$ cat src/rtl/riscv_mux_pkg.sv
// Shared types for the N:1 select pipe: buffer state encoding, beat layout and limits.
package riscv_mux_pkg;

  localparam int MUX_MAX_IN      = 16;
  localparam int MUX_BEAT_DATA_W = 32;

  typedef enum logic [1:0] {
    EMPTY = 2'd0,
    ONE   = 2'd1,
    TWO   = 2'd2
  } mux_buf_state_e;

  // Default-width view of a buffered beat; the top builds the same layout at its own WIDTH.
  typedef struct packed {
    logic [MUX_BEAT_DATA_W-1:0] data;
    logic                       err;
  } mux_beat_t;

  function automatic int mux_beat_w(input int width);
    return width + 1;
  endfunction

endpackage

$ cat src/rtl/pipe_skid_buf.sv
// Generic two-entry valid/ready buffer (output register plus one skid entry) with flush.
module pipe_skid_buf
  import riscv_mux_pkg::*;
#(
  parameter int W = 33
) (
  input  logic         clk,
  input  logic         rst,
  input  logic         flush,
  input  logic         in_valid,
  output logic         in_ready,
  input  logic [W-1:0] in_data,
  output logic         out_valid,
  input  logic         out_ready,
  output logic [W-1:0] out_data
);

  mux_buf_state_e r_state;
  mux_buf_state_e w_next;
  logic           r_in_ready;
  logic [W-1:0]   r_out;
  logic [W-1:0]   r_skid;
  logic           w_accept;
  logic           w_load_out_in;
  logic           w_load_out_skid;
  logic           w_load_skid;

  assign w_accept = in_valid && r_in_ready;

  always_comb begin
    w_next          = r_state;
    w_load_out_in   = 1'b0;
    w_load_out_skid = 1'b0;
    w_load_skid     = 1'b0;
    case (r_state)
      EMPTY: begin
        if (w_accept) begin
          w_next        = ONE;
          w_load_out_in = 1'b1;
        end
      end
      ONE: begin
        if (w_accept && out_ready) begin
          w_load_out_in = 1'b1;
        end else if (w_accept) begin
          w_next      = TWO;
          w_load_skid = 1'b1;
        end else if (out_ready) begin
          w_next = EMPTY;
        end
      end
      TWO: begin
        if (out_ready) begin
          w_next          = ONE;
          w_load_out_skid = 1'b1;
        end
      end
      default: w_next = EMPTY;
    endcase
    // Flush overrides everything, including a beat offered this cycle.
    if (flush) begin
      w_next          = EMPTY;
      w_load_out_in   = 1'b0;
      w_load_out_skid = 1'b0;
      w_load_skid     = 1'b0;
    end
  end

  // in_ready is registered from the next state so it never depends on out_ready combinationally.
  always_ff @(posedge clk) begin
    if (rst) begin
      r_state    <= EMPTY;
      r_in_ready <= 1'b1;
      r_out      <= '0;
      r_skid     <= '0;
    end else begin
      r_state    <= w_next;
      r_in_ready <= (w_next != TWO);
      if (w_load_out_in) begin
        r_out <= in_data;
      end else if (w_load_out_skid) begin
        r_out <= r_skid;
      end
      if (w_load_skid) begin
        r_skid <= in_data;
      end
    end
  end

  assign in_ready  = r_in_ready;
  assign out_valid = (r_state != EMPTY);
  assign out_data  = r_out;

endmodule

$ cat src/rtl/mux_n_pipe.sv
// Parametrised N:1 select with registered, skid-buffered valid/ready output.
// Optional transfer/error counters are enabled with `define MUX_N_PIPE_STATS_EN.
module mux_n_pipe
  import riscv_mux_pkg::*;
#(
  parameter  int WIDTH  = 32,
  parameter  int NUM_IN = 3,
  localparam int SEL_W  = $clog2(NUM_IN)
) (
  input  logic                    clk,
  input  logic                    rst,
  input  logic                    flush,
  input  logic                    in_valid,
  output logic                    in_ready,
  input  logic [SEL_W-1:0]        sel,
  input  logic [NUM_IN*WIDTH-1:0] din,
  output logic                    out_valid,
  input  logic                    out_ready,
  output logic [WIDTH-1:0]        dout,
  output logic                    sel_err
`ifdef MUX_N_PIPE_STATS_EN
  ,
  output logic [31:0]             beat_cnt,
  output logic [15:0]             err_cnt
`endif
);

  localparam int N_EFF = (NUM_IN > MUX_MAX_IN) ? MUX_MAX_IN : NUM_IN;

  typedef struct packed {
    logic [WIDTH-1:0] data;
    logic             err;
  } beat_t;

  logic             w_sel_err;
  logic [WIDTH-1:0] w_sel_data;
  beat_t            w_beat_in;
  beat_t            w_beat_out;

  assign w_sel_err = (32'(sel) >= NUM_IN);

  // Out-of-range selects match no input and fall through to zero.
  always_comb begin
    w_sel_data = '0;
    for (int k = 0; k < N_EFF; k++) begin
      if (32'(sel) == k) begin
        w_sel_data = din[k*WIDTH +: WIDTH];
      end
    end
  end

  assign w_beat_in = '{data: w_sel_data, err: w_sel_err};

  pipe_skid_buf #(
    .W(mux_beat_w(WIDTH))
  ) u_buf (
    .clk      (clk),
    .rst      (rst),
    .flush    (flush),
    .in_valid (in_valid),
    .in_ready (in_ready),
    .in_data  (w_beat_in),
    .out_valid(out_valid),
    .out_ready(out_ready),
    .out_data (w_beat_out)
  );

  assign dout    = w_beat_out.data;
  assign sel_err = w_beat_out.err;

`ifdef MUX_N_PIPE_STATS_EN
  logic [31:0] r_beat_cnt;
  logic [15:0] r_err_cnt;

  // Counters track output handshakes only, so a flush leaves them untouched.
  always_ff @(posedge clk) begin
    if (rst) begin
      r_beat_cnt <= '0;
      r_err_cnt  <= '0;
    end else if (out_valid && out_ready) begin
      r_beat_cnt <= r_beat_cnt + 32'd1;
      if (sel_err) begin
        r_err_cnt <= r_err_cnt + 16'd1;
      end
    end
  end

  assign beat_cnt = r_beat_cnt;
  assign err_cnt  = r_err_cnt;
`endif

endmodule

$ cat config.mk
export PLATFORM = asap7
export DESIGN_NAME = mux_n_pipe
export DESIGN_NICKNAME = d
export VERILOG_FILES = /design/src/rtl/riscv_mux_pkg.sv /design/src/rtl/pipe_skid_buf.sv /design/src/rtl/mux_n_pipe.sv
export SDC_FILE = /design/constraint.sdc
export NUM_CORES = 1
export LEC_CHECK = 0
export BUFFER_PORTS_ARGS = -buffer_cell BUFx2_ASAP7_75t_R
export CORE_ASPECT_RATIO = 0.7
export CORE_UTILIZATION = 54
export CORNER = TC
export CTS_BUF_LIST = BUFx8_ASAP7_75t_R
export DETAILED_ROUTE_END_ITERATION = 7
export PLACE_DENSITY = 0.85
export SLEW_MARGIN = 5
export SYNTH_ARGS = -nofsm -noshare
export SYNTH_HDL_FRONTEND = slang
export SYNTH_SLANG_ARGS = --single-unit
export TNS_END_PERCENT = 30
$ cat constraint.sdc
# times in ps, capacitances in fF
create_clock -name clk -period 310 [get_ports clk]
set_input_delay 62 -clock clk [delete_from_list [all_inputs] [get_ports clk]]
set_output_delay 62 -clock clk [all_outputs]
set_load 10 [all_outputs]
* Word-level counts from Yosys, hierarchy flattened
Index checks and enable logic that the tools add are counted.
** Storage, ports and cells
- Bits in registers :: 69
- Bits of input ports :: 103
- Output and inout bits :: 35
- Word-level logic and storage cells :: 38
** Operators by class
- $lt $le $gt $ge :: 1
- Equal/unequal tests :: 5
- Muxes and demuxes :: 22
- Reduce and logical (&&, ||, !) cells :: 6
** Operators by type and width (number)
- two-way mux 32 bit :: 3
- two-way mux 33 bit :: 2
- two-way mux 2 bit :: 6
- two-way mux 1 bit :: 9
- one-hot mux 2 bit (3 select lines) :: 1
- == test 2 x 1 -> 1 bit, second input constant :: 2
- == test 2 bit, second input constant :: 2
- zero test 2 bit :: 2
- nonzero test 2 bit :: 2
- >= comparator 2 bit, second input constant :: 1
- logical AND 1 bit :: 2
- != test 2 bit, second input constant :: 1
- one-hot mux 1 bit (2 select lines) :: 1

* Longest topological paths before layout
Gate-level depths: netlist of the first run.
- Depth after elaboration :: 6
- Mapped depth :: 6
- Gate-level depth less buffers :: 4

* By module
Synthesis of the first run repeated with hierarchy kept, for this count alone.
** Unflattened totals
- Cells, all modules :: 465
- Area, all modules :: 57.474 µm²
** Modules (own cells, without submodules)
- pipe_skid_buf :: instances 1, cells an instance 353, area an instance 45.650 µm², seq. area each 20.120 µm²
- mux_n_pipe :: instances 1, cells an instance 112, area an instance 11.824 µm², seq. area each 0.000 µm²

* Least setup slack after synthesis of the first run
OpenSTA, ideal clock, no wires.
- Kind :: register -> register
- Start :: register u_buf.r_state[0]
- End :: register u_buf.r_skid[24]
- Setup time :: 20.1 ps
- Arrival :: 239.0 ps
- Required time :: 289.9 ps
- Path slack :: 50.9 ps
- Stages on the path, launching flop included :: 7
- Buffers on the path :: 2
- Clock period less this slack :: 259.1 ps
- Path through :: DFFHQNx1 -> OR2x2 -> OR5x1 -> BUFx6f -> BUFx6f -> NAND2x1 -> OA211x2
** Between the ends
- Cells in the longest elaborated chain, start to end :: 3
** Ends and longest elaborated chain
- from (decl) :: RTL line pipe_skid_buf.sv:18 : mux_buf_state_e r_state;
- from (signal assigned) :: RTL line pipe_skid_buf.sv:77 : r_state <= w_next;
- == test 2 x 1 -> 1 bit :: RTL line pipe_skid_buf.sv:35 : case (r_state)
- two-way mux 1 bit :: RTL line pipe_skid_buf.sv:35
- two-way mux 1 bit :: RTL line pipe_skid_buf.sv:61 : if (flush) begin
- to (signal assigned) :: RTL line pipe_skid_buf.sv:85 : r_skid <= in_data;
- to (decl) :: RTL line pipe_skid_buf.sv:22 : logic [W-1:0] r_skid;
Every way passes these cells.
A chain may end at the register's enable or synchronous reset.

* Final worst setup path of the first run
- Start :: register u_buf.r_state[0]
- End :: register u_buf.r_out[16], in the netlist u_buf.out_data[16]
** Between the ends
- Cells in the longest elaborated chain, start to end :: 4
- Elaborated cells on any way between the ends :: 9
- Classes of those cells :: 2 x eq/ne; 5 x mux; 2 x reduce/logical
** Ends and longest elaborated chain
- == test 2 x 1 -> 1 bit (tied with other cells) :: RTL line pipe_skid_buf.sv:35
- one-hot mux 1 bit (2 select lines) or two-way mux 1 bit (tied branches) :: RTL line pipe_skid_buf.sv:35
- two-way mux 1 bit :: RTL line pipe_skid_buf.sv:61
- two-way mux 33 bit or nonzero test 2 bit (tied branches)
- to (signal assigned) :: RTL line pipe_skid_buf.sv:80 : r_out <= in_data;
- to (signal assigned) :: RTL line pipe_skid_buf.sv:82 : r_out <= r_skid;
- to (decl) :: RTL line pipe_skid_buf.sv:21 : logic [W-1:0] r_out;
Parallel ways exist; a longest one is shown, timed or not.

==> results of run 1 <==
[layer usage]
metal / GRT usage [%] / up-vias / wire [um] / part of all wire, %
M1: - / 1803 / - / -
M2: 24.51 / 2423 / 450 / 35
M3: 19.37 / 405 / 569 / 44
M4: 5.919 / 80 / 210 / 16
M5: 3.902 / 0 / 64 / 4.9
M6: 0 / 0 / 0 / 0
M7: 0 / - / 0 / 0
[cells by family (layout without fill, tap and decap cells)]
| kind of cell | Yosys count | in the layout | share of synthesized area [%] |
|---|---|---|---|
| AOI/OAI and AO/OA | 134 | 134 | 29.16 |
| buffers and inverters | 83 | 205 | 9.375 |
| DFF | 69 | 69 | 36.55 |
| and+or+nand+nor | 150 | 150 | 24.92 |
[sequential cells by signal, indices dropped and copies added, names as in the netlist]
name	count
u_buf.out_data	33
u_buf.r_state	2
u_buf.in_ready	1
u_buf.r_skid	33
[layout make-up]
| cell class | count | area, um2 | area share (%) |
|---|---|---|---|
| flip-flops and latches | 69 | 20.12 | 30.09 |
| repair buffers | 149 | 11.39 | 17.03 |
| multi-input cells | 284 | 29.77 | 44.53 |
| clock inverters | 7 | 0.4957 | 0.7414 |
| clock buffers | 9 | 1.575 | 2.355 |
| inverters | 40 | 1.764 | 2.638 |
| well taps | 60 | 1.750 | 2.617 |
[worst paths after layout]
check	end	slack [ps]	start
worst max-delay path	u_buf.out_data[16]$_SDFFE_PP0P_	25	u_buf.r_state[0]$_SDFF_PP0_
worst max register to register	u_buf.out_data[16]$_SDFFE_PP0P_	25	u_buf.r_state[0]$_SDFF_PP0_
worst min-delay path	u_buf.r_state[1]$_SDFF_PP0_	40	out_ready
worst min register to register	u_buf.r_skid[0]$_SDFFE_PP0P_	68	u_buf.r_skid[0]$_SDFFE_PP0P_
[metrics by stage]
stage	hold slack [ps]	setup WS, ps	cell area, um2
after floorplan	66.22	50.92	55.05
after global placement	67.62	30.12	64.79
after detailed placement	67.89	24.16	64.79
after CTS	38.43	32.40	66.86
after global routing	40.13	16.87	66.86
final	39.82	24.58	66.86
[cell usage after synthesis]
| library cell | instances | area [um2] |
|---|---|---|
| BUFx6f | 2 | 0.2916 |
| AO22x1 | 32 | 4.199 |
| OR5x1 | 2 | 0.2333 |
| BUFx2 | 32 | 2.333 |
| AO221x1 | 32 | 4.666 |
| BUFx3 | 9 | 0.7873 |
| AND4x1 | 32 | 3.266 |
| INVx1 | 40 | 1.750 |
| NOR2x2 | 1 | 0.1458 |
| AO21x1 | 33 | 2.887 |
| OAI22x1 | 1 | 0.1458 |
| AND3x1 | 3 | 0.2624 |
| OR2x2 | 2 | 0.1750 |
| OR3x1 | 2 | 0.1750 |
| OA21x2 | 3 | 0.3062 |
| OA211x2 | 33 | 3.849 |
| DFFHQNx1 | 69 | 20.12 |
| AND2x2 | 35 | 3.062 |
| NAND2x1 | 36 | 3.149 |
| NOR2x1 | 36 | 3.149 |
| OR4x1 | 1 | 0.1021 |
[critical path, delay by kind of cell (launching register included)]
| family | cells | cell delay, ps |
|---|---|---|
| buf+inv | 1 | 49 |
| simple gates | 3 | 118 |
| compound gates | 1 | 30 |
| flops | 1 | 71 |
[power groups by stage]
stage	logic [mW]	registers, mW	clock network [mW]
after detailed placement	0.116	0.287	0
final	0.117	0.279	0.207
after global placement	0.115	0.287	0
after floorplan	0.0827	0.287	0
after CTS	0.117	0.279	0.209
after global routing	0.122	0.279	0.217
==> flow_metrics.env, run 1 <==
export IMPL_core_um2=97.54
export IMPL_power_mw=0.6030
export IMPL_finalWeightedCongestion=0.5534
export IMPL_worstPathRequired_ps=357
export IMPL_ctsRootBufferMaster="BUFx8"
export IMPL_layout_nets=656
export IMPL_grt_pass1_wl_mm=2.076
export IMPL_dp_hpwl_um=904.6
export IMPL_ys_warn_count=1
export IMPL_dieArea_um2=147.0
export IMPL_die_h_um=10.45
export IMPL_path_max_fanout=34
export IMPL_wire_per_inst_um=2.095
export IMPL_dp_cells=602
export IMPL_hp_class="in2reg"
export IMPL_slowest_delay_ps=71
export IMPL_min_period_ps=285.4
export IMPL_io_buffers=137
export IMPL_die_width_um=14.07
export IMPL_track_usage_pct=10.88
export IMPL_wl_mm=1.295
export IMPL_critPathKind="reg2reg"
export IMPL_clk_latency_ps=53
export IMPL_status="complete, no violations"
export IMPL_switching_share_pct=27.92
export IMPL_ys_ff_latch=69
export IMPL_setup_viol=0
export IMPL_ios=138
export IMPL_finalCritPeriodShare_pct=92.07
export IMPL_worst_pin_slew_ps=112.2
export IMPL_synth_area_um2=55.05
export IMPL_final_common_cell="BUFx2"
export IMPL_clock_sinks=69
export IMPL_drtIter0Drc=149
export IMPL_clockPowerShare_pct=34.4
export IMPL_finish_utilization_pct=68.55
export IMPL_worstSetupStartpointType="flop"
export IMPL_power_leakage_nw=59.03
export IMPL_postCtsHoldBufs=0
export IMPL_instances_no_fill=618
export IMPL_ant_nets=0
export IMPL_maxCapViolations=0
export IMPL_sequentialPowerShare_pct=46.2
export IMPL_max_slew_margin_pct=64.94
export IMPL_htreeDepth=3
export IMPL_avgSynthCellArea_um2=0.1263
export IMPL_drive_gt1_share_pct=43.01
export IMPL_rsz0062_at_grt="false"
export IMPL_yosys_cell_types_count=21
export IMPL_diodes=0
export IMPL_firstDrtPassIters=4
export IMPL_remaining_drc_errors=0
export IMPL_fmax_ghz=3.504
export IMPL_worst_ir_drop_vdd_mv=3.096
export IMPL_grt_pass1_vias=4444
export IMPL_hold_viol=0
export IMPL_vias=4711
export IMPL_grt_max_degree=36
export IMPL_viasPerCell=7.623
export IMPL_rows=30
export IMPL_arrival_ps=332
export IMPL_slew_viol_final=0
export IMPL_numCtsBuffers=9
export IMPL_mostFrequentLayoutCells="BUFx2, DFFHQNx1, INVx1"
export IMPL_critPathSlowestCell="DFFHQNx1"
export IMPL_cts_resized_gates=0
export IMPL_synth_cells=436
export IMPL_cp_end_kind="flop"
export IMPL_grt_overflow=0
export IMPL_syn_to_final_growth_pct=21.45
export IMPL_rr_worst_depth=5
export IMPL_synth_net_count=539
export IMPL_p_per_area_nw_per_um2=9018
export IMPL_cts_reportedPaths_clkPinSlew_ps=16
export IMPL_cts_setup_buffers=0
export IMPL_tns_ps=0
export IMPL_start_util_pct=56.44
export IMPL_switching_power_mw=0.1684
export IMPL_cts_tree="built"
export IMPL_skew_ps=3.123
export IMPL_synth_seq_area_share_pct=36.55
export IMPL_p_int_mw=0.4346
export IMPL_worstPathCellList="NOR2x1, OR5x1, BUFx3, AND4x1, AO221x1"
export IMPL_combPwrFrac_pct=19.4
export IMPL_nFillCells=507
export IMPL_holdPathStages=3
export IMPL_clockBufferDepth=2
(Power assumes the default switching activity.)
==> inputs of run 2 (changes only) <==
==> constraint.sdc (replaced) <==
# times in ps, capacitances in fF
create_clock -name clk -period 280 [get_ports clk]
set_input_delay 56 -clock clk [delete_from_list [all_inputs] [get_ports clk]]
set_output_delay 56 -clock clk [all_outputs]
set_load 10 [all_outputs]
==> flow_metrics.env, run 2 (synthesis results as in run 1) <==
export IMPL_status="complete, no violations"
export IMPL_p_per_area_nw_per_um2=9994
export IMPL_cts_resized_gates=0
export IMPL_holdPathStages=3
export IMPL_cp_end_kind="flop"
export IMPL_rows=30
export IMPL_postCtsHoldBufs=0
export IMPL_max_slew_margin_pct=63.30
export IMPL_worstPathRequired_ps=322
export IMPL_final_area_um2=67.29
export IMPL_clockBufferDepth=2
export IMPL_path_max_fanout=44
export IMPL_grt_pass1_vias=4437
export IMPL_worstSetupStartpointType="flop"
export IMPL_worstPathCellList="OR2x2, OR5x1, BUFx6f, NAND2x1, OA211x2"
export IMPL_final_common_cell="BUFx2"
export IMPL_cts_tree="built"
export IMPL_finalWeightedCongestion=0.5548
export IMPL_htreeDepth=3
export IMPL_cp_num_buf_inv=1
export IMPL_diodes=0
export IMPL_drtIter0Drc=139
export IMPL_rr_endpoint="u_buf.r_skid[16]$_SDFFE_PP0P_"
export IMPL_clock_sinks=69
export IMPL_track_usage_pct=10.76
export IMPL_ios=138
export IMPL_slew_viol_final=0
export IMPL_rrSetupSlack_ps=4
export IMPL_r2r_start="u_buf.r_state[0]$_SDFF_PP0_"
export IMPL_die_width_um=14.07
export IMPL_setup_viol=0
export IMPL_remaining_drc_errors=0
export IMPL_firstDrtPassIters=4
export IMPL_path_delay_family="simple AND/OR/NAND/NOR gates"
export IMPL_dp_hpwl_um=925.7
export IMPL_mostFrequentLayoutCells="BUFx2, DFFHQNx1, INVx1"
export IMPL_ctsRootBufferMaster="BUFx8"
export IMPL_rr_worst_depth=5
export IMPL_vias=4706
export IMPL_syn_to_final_growth_pct=22.22
export IMPL_maxCapViolations=0
export IMPL_arrival_ps=318
export IMPL_skew_ps=2.762
export IMPL_critPathKind="reg2reg"
export IMPL_grt_max_degree=45
export IMPL_grt_pass1_wl_mm=2.049
export IMPL_tns_ps=0
export IMPL_finish_utilization_pct=68.98
export IMPL_rsz0062_at_grt="false"
export IMPL_ant_nets=0
export IMPL_min_period_ps=275.7
export IMPL_die_h_um=10.45
export IMPL_core_um2=97.54
export IMPL_numCtsBuffers=9
export IMPL_worst_ir_drop_vdd_mv=3.589
export IMPL_wl_mm=1.291
export IMPL_cts_reportedPaths_clkPinSlew_ps=16
export IMPL_worst_pin_slew_ps=117.4
export IMPL_clk_latency_ps=54
export IMPL_hold_path_end="u_buf.r_state[1]$_SDFF_PP0_"
export IMPL_drive_gt1_share_pct=43.24
export IMPL_layout_nets=660
export IMPL_fmax_ghz=3.627
export IMPL_slowest_delay_ps=71
export IMPL_start_util_pct=56.44
export IMPL_critPathSlowestCell="DFFHQNx1"
export IMPL_min_delay_start="out_ready"
export IMPL_power_leakage_nw=59.77
export IMPL_hold_viol=0
export IMPL_cts_setup_buffers=0
export IMPL_finalCritPeriodShare_pct=98.46
export IMPL_grt_overflow=0
export IMPL_dieArea_um2=147.0
export IMPL_io_buffers=137
export IMPL_viasPerCell=7.566
export IMPL_dpl_cell_area_um2=65.20
export IMPL_hp_class="in2reg"
export IMPL_wire_per_inst_um=2.076
[run 2: per-stage QoR]
step           hold WS [ps]  power, mW  std cells  setup slack [ps]
6_report              32.65     0.6724        622             4.323
5_1_grt               32.97     0.6884        622             4.153
4_1_cts               31.45     0.6723        622             14.13
3_5_place_dp          68.80     0.4481        606             8.683
3_3_place_gp          67.92     0.4465        606             13.00
2_1_floorplan         66.22     0.4091        436             20.92
[run 2: worst max-delay path by stage]
stage | start | endpoint | slack [ps] | cells after the start
floorplan | u_buf.r_state[0]$_SDFF_PP0_ | u_buf.r_skid[24]$_SDFFE_PP0P_ | 21 | 6
finish | u_buf.r_state[0]$_SDFF_PP0_ | u_buf.r_skid[16]$_SDFFE_PP0P_ | 4 | 5
CTS | u_buf.r_state[0]$_SDFF_PP0_ | u_buf.r_skid[16]$_SDFFE_PP0P_ | 14 | 5
detailed placement | out_ready | u_buf.r_skid[16]$_SDFFE_PP0P_ | 9 | 6
global route | u_buf.r_state[0]$_SDFF_PP0_ | u_buf.r_skid[9]$_SDFFE_PP0P_ | 4 | 5
global placement | out_ready | u_buf.r_skid[10]$_SDFFE_PP0P_ | 13 | 6
[run 2: tightest hold or removal path, cell delays in order]
cell	delay, ps
BUFx2	16
OR3x1	17
NOR2x1	9
[run 2: area by class of cell]
class	count	area [um2]
Inverter	40	1.764
Fill cell	512	30.25
Sequential cell	69	20.12
Clock buffer	9	1.575
Clock inverter	7	0.5103
Tap cell	60	1.750
Timing Repair Buffer	153	11.80
Multi-Input combinational cell	284	29.77
[run 2: report_power, final]
group / internal (mW) / switching, mW / total (mW)
Clock: 0.118 / 0.115 / 0.233
Sequential: 0.305 / 0.00370 / 0.308
Combinational: 0.0597 / 0.0711 / 0.131
Total: 0.483 / 0.190 / 0.672
[run 2: layer usage]
layer  wire, um  track usage, %  part of all wire, %  up-vias
M7            0               0                    0        -
M6            0               0                    0        0
M5           73           3.902                  5.7        0
M4          217           6.571                   17       85
M3          551           19.16                   43      420
M2          448           23.51                   35     2390
M1            -               -                    -     1811
==> inputs of run 3 (changes only) <==
--- a/config.mk
+++ b/config.mk
@@ -12,6 +12,7 @@
 export CTS_BUF_LIST = BUFx8_ASAP7_75t_R
 export DETAILED_ROUTE_END_ITERATION = 7
 export PLACE_DENSITY = 0.85
+export RECOVER_POWER = 100
 export SLEW_MARGIN = 5
 export SYNTH_ARGS = -nofsm -noshare
 export SYNTH_HDL_FRONTEND = slang
==> flow_metrics.env, run 3 (synthesis results as in run 1) <==
export IMPL_final_common_cell="BUFx2"
export IMPL_grt_overflow=0
export IMPL_core_um2=97.54
export IMPL_path_max_fanout=44
export IMPL_cp_end_kind="flop"
export IMPL_ios=138
export IMPL_mostFrequentLayoutCells="BUFx2, DFFHQNx1, INVx1"
export IMPL_ff_latch_area_um2=20.12
export IMPL_worstPathRequired_ps=322
export IMPL_grt_max_degree=45
export IMPL_finish_utilization_pct=68.97
export IMPL_worst_pin_slew_ps=117.4
export IMPL_clk_latency_ps=54
export IMPL_finalCritPeriodShare_pct=98.46
export IMPL_hold_viol=0
export IMPL_layout_nets=660
export IMPL_drive_gt1_share_pct=43.24
export IMPL_multiInputGateArea_um2=29.77
export IMPL_wl_m4_um=217
export IMPL_numCtsBuffers=9
export IMPL_remaining_drc_errors=0
export IMPL_nFillCells=511
export IMPL_ant_nets=0
export IMPL_wire_per_inst_um=2.076
export IMPL_max_slew_margin_pct=63.30
export IMPL_dp_hpwl_um=925.7
export IMPL_grt_pass1_vias=4437
export IMPL_cts_setup_buffers=0
export IMPL_maxCapViolations=0
export IMPL_worstSetupStartpointType="flop"
export IMPL_vias=4707
export IMPL_p_per_area_nw_per_um2=9996
export IMPL_wl_mm=1.291
export IMPL_tns_ps=0
export IMPL_slowest_delay_ps=71
export IMPL_rrSetupSlack_ps=4
export IMPL_cts_resized_gates=0
export IMPL_rr_worst_depth=5
export IMPL_critPathSlowestCell="DFFHQNx1"
export IMPL_skew_ps=2.762
export IMPL_grt_pass1_wl_mm=2.049
export IMPL_status="complete, no violations"
export IMPL_cts_tree="built"
export IMPL_min_period_ps=275.7
export IMPL_r2r_start="u_buf.r_state[0]$_SDFF_PP0_"
export IMPL_syn_to_final_growth_pct=22.19
export IMPL_min_delay_start="out_ready"
export IMPL_worstPathCellList="OR2x2, OR5x1, BUFx6f, NAND2x1, OA211x2"
export IMPL_viasPerCell=7.568
export IMPL_finalWeightedCongestion=0.5548
export IMPL_ctsRootBufferMaster="BUFx8"
export IMPL_setup_viol=0
export IMPL_rsz0062_at_grt="false"
export IMPL_dieArea_um2=147.0
export IMPL_hp_class="in2reg"
export IMPL_critPathKind="reg2reg"
export IMPL_clockBufferDepth=2
export IMPL_arrival_ps=318
export IMPL_clock_sinks=69
export IMPL_track_usage_pct=10.76
export IMPL_die_width_um=14.07
export IMPL_diodes=0
export IMPL_htreeDepth=3
export IMPL_start_util_pct=56.44
export IMPL_rr_endpoint="u_buf.r_skid[16]$_SDFFE_PP0P_"
export IMPL_firstDrtPassIters=4
export IMPL_die_h_um=10.45
export IMPL_postCtsHoldBufs=0
export IMPL_slew_viol_final=0
export IMPL_worst_hold_slack_ps=32.64
export IMPL_worst_ir_drop_vdd_mv=3.589
export IMPL_fmax_ghz=3.627
export IMPL_holdPathStages=3
export IMPL_hold_path_end="u_buf.r_state[1]$_SDFF_PP0_"
export IMPL_power_leakage_nw=59.71
export IMPL_rows=30
export IMPL_wl_m2_um=449
export IMPL_cts_reportedPaths_clkPinSlew_ps=16
export IMPL_io_buffers=137
export IMPL_drtIter0Drc=139
export IMPL_m3WireLength_um=551
run 3: cell types whose count changed in the layout (fill, tap and decap cells not counted):
cell | previous run | this run
BUFx2 | 137 | 138
BUFx3 | 9 | 8
run 3: worst max-delay path by stage:
stage                                           start                            end  cells past startpoint
after global placement                      out_ready  u_buf.r_skid[10]$_SDFFE_PP0P_                      6
final                     u_buf.r_state[0]$_SDFF_PP0_  u_buf.r_skid[16]$_SDFFE_PP0P_                      5
after CTS                 u_buf.r_state[0]$_SDFF_PP0_  u_buf.r_skid[16]$_SDFFE_PP0P_                      5
after floorplan           u_buf.r_state[0]$_SDFF_PP0_  u_buf.r_skid[24]$_SDFFE_PP0P_                      6
after global routing      u_buf.r_state[0]$_SDFF_PP0_   u_buf.r_skid[9]$_SDFFE_PP0P_                      5
after detailed placement                    out_ready  u_buf.r_skid[16]$_SDFFE_PP0P_                      6
run 3: worst max-delay path, delay by kind of cell (launching register included):
family | cells | cell delay [ps]
compound gates | 1 | 29
buf+inv | 1 | 37
flops | 1 | 71
simple gates | 3 | 110
run 3: through the flow:
stage | instance area, um2 | std cells | setup slack, ps | power [mW]
4_1_cts | 67.29 | 622 | 14.13 | 0.6723
6_report | 67.27 | 622 | 4.325 | 0.6724
3_3_place_gp | 65.20 | 606 | 13.00 | 0.4465
2_1_floorplan | 55.05 | 436 | 20.92 | 0.4091
5_1_grt | 67.27 | 622 | 4.153 | 0.6884
3_5_place_dp | 65.20 | 606 | 8.683 | 0.4481
run 3: area by class of cell:
class | count | share of cell area [%]
clock buffers | 9 | 2.341
flip-flops and latches | 69 | 29.91
inverters | 40 | 2.622
multi-input cells | 284 | 44.26
well taps | 60 | 2.601
repair buffers | 153 | 17.51
clock inverters | 7 | 0.7586
run 3: where the power goes:
part / switching, mW / leakage [nW] / internal, mW / total, mW
combinational: 0.0711 / 41.8 / 0.0597 / 0.131
sequential: 0.00370 / 15.2 / 0.305 / 0.308
clock: 0.115 / 2.69 / 0.118 / 0.233
total: 0.190 / 59.7 / 0.483 / 0.672
run 3: metal layers:
| layer | part of all wire, % | GRT usage [%] |
|---|---|---|
| M7 | 0 | 0 |
| M5 | 5.7 | 3.902 |
| M6 | 0 | 0 |
| M4 | 17 | 6.571 |
| M3 | 43 | 19.16 |
| M2 | 35 | 23.51 |
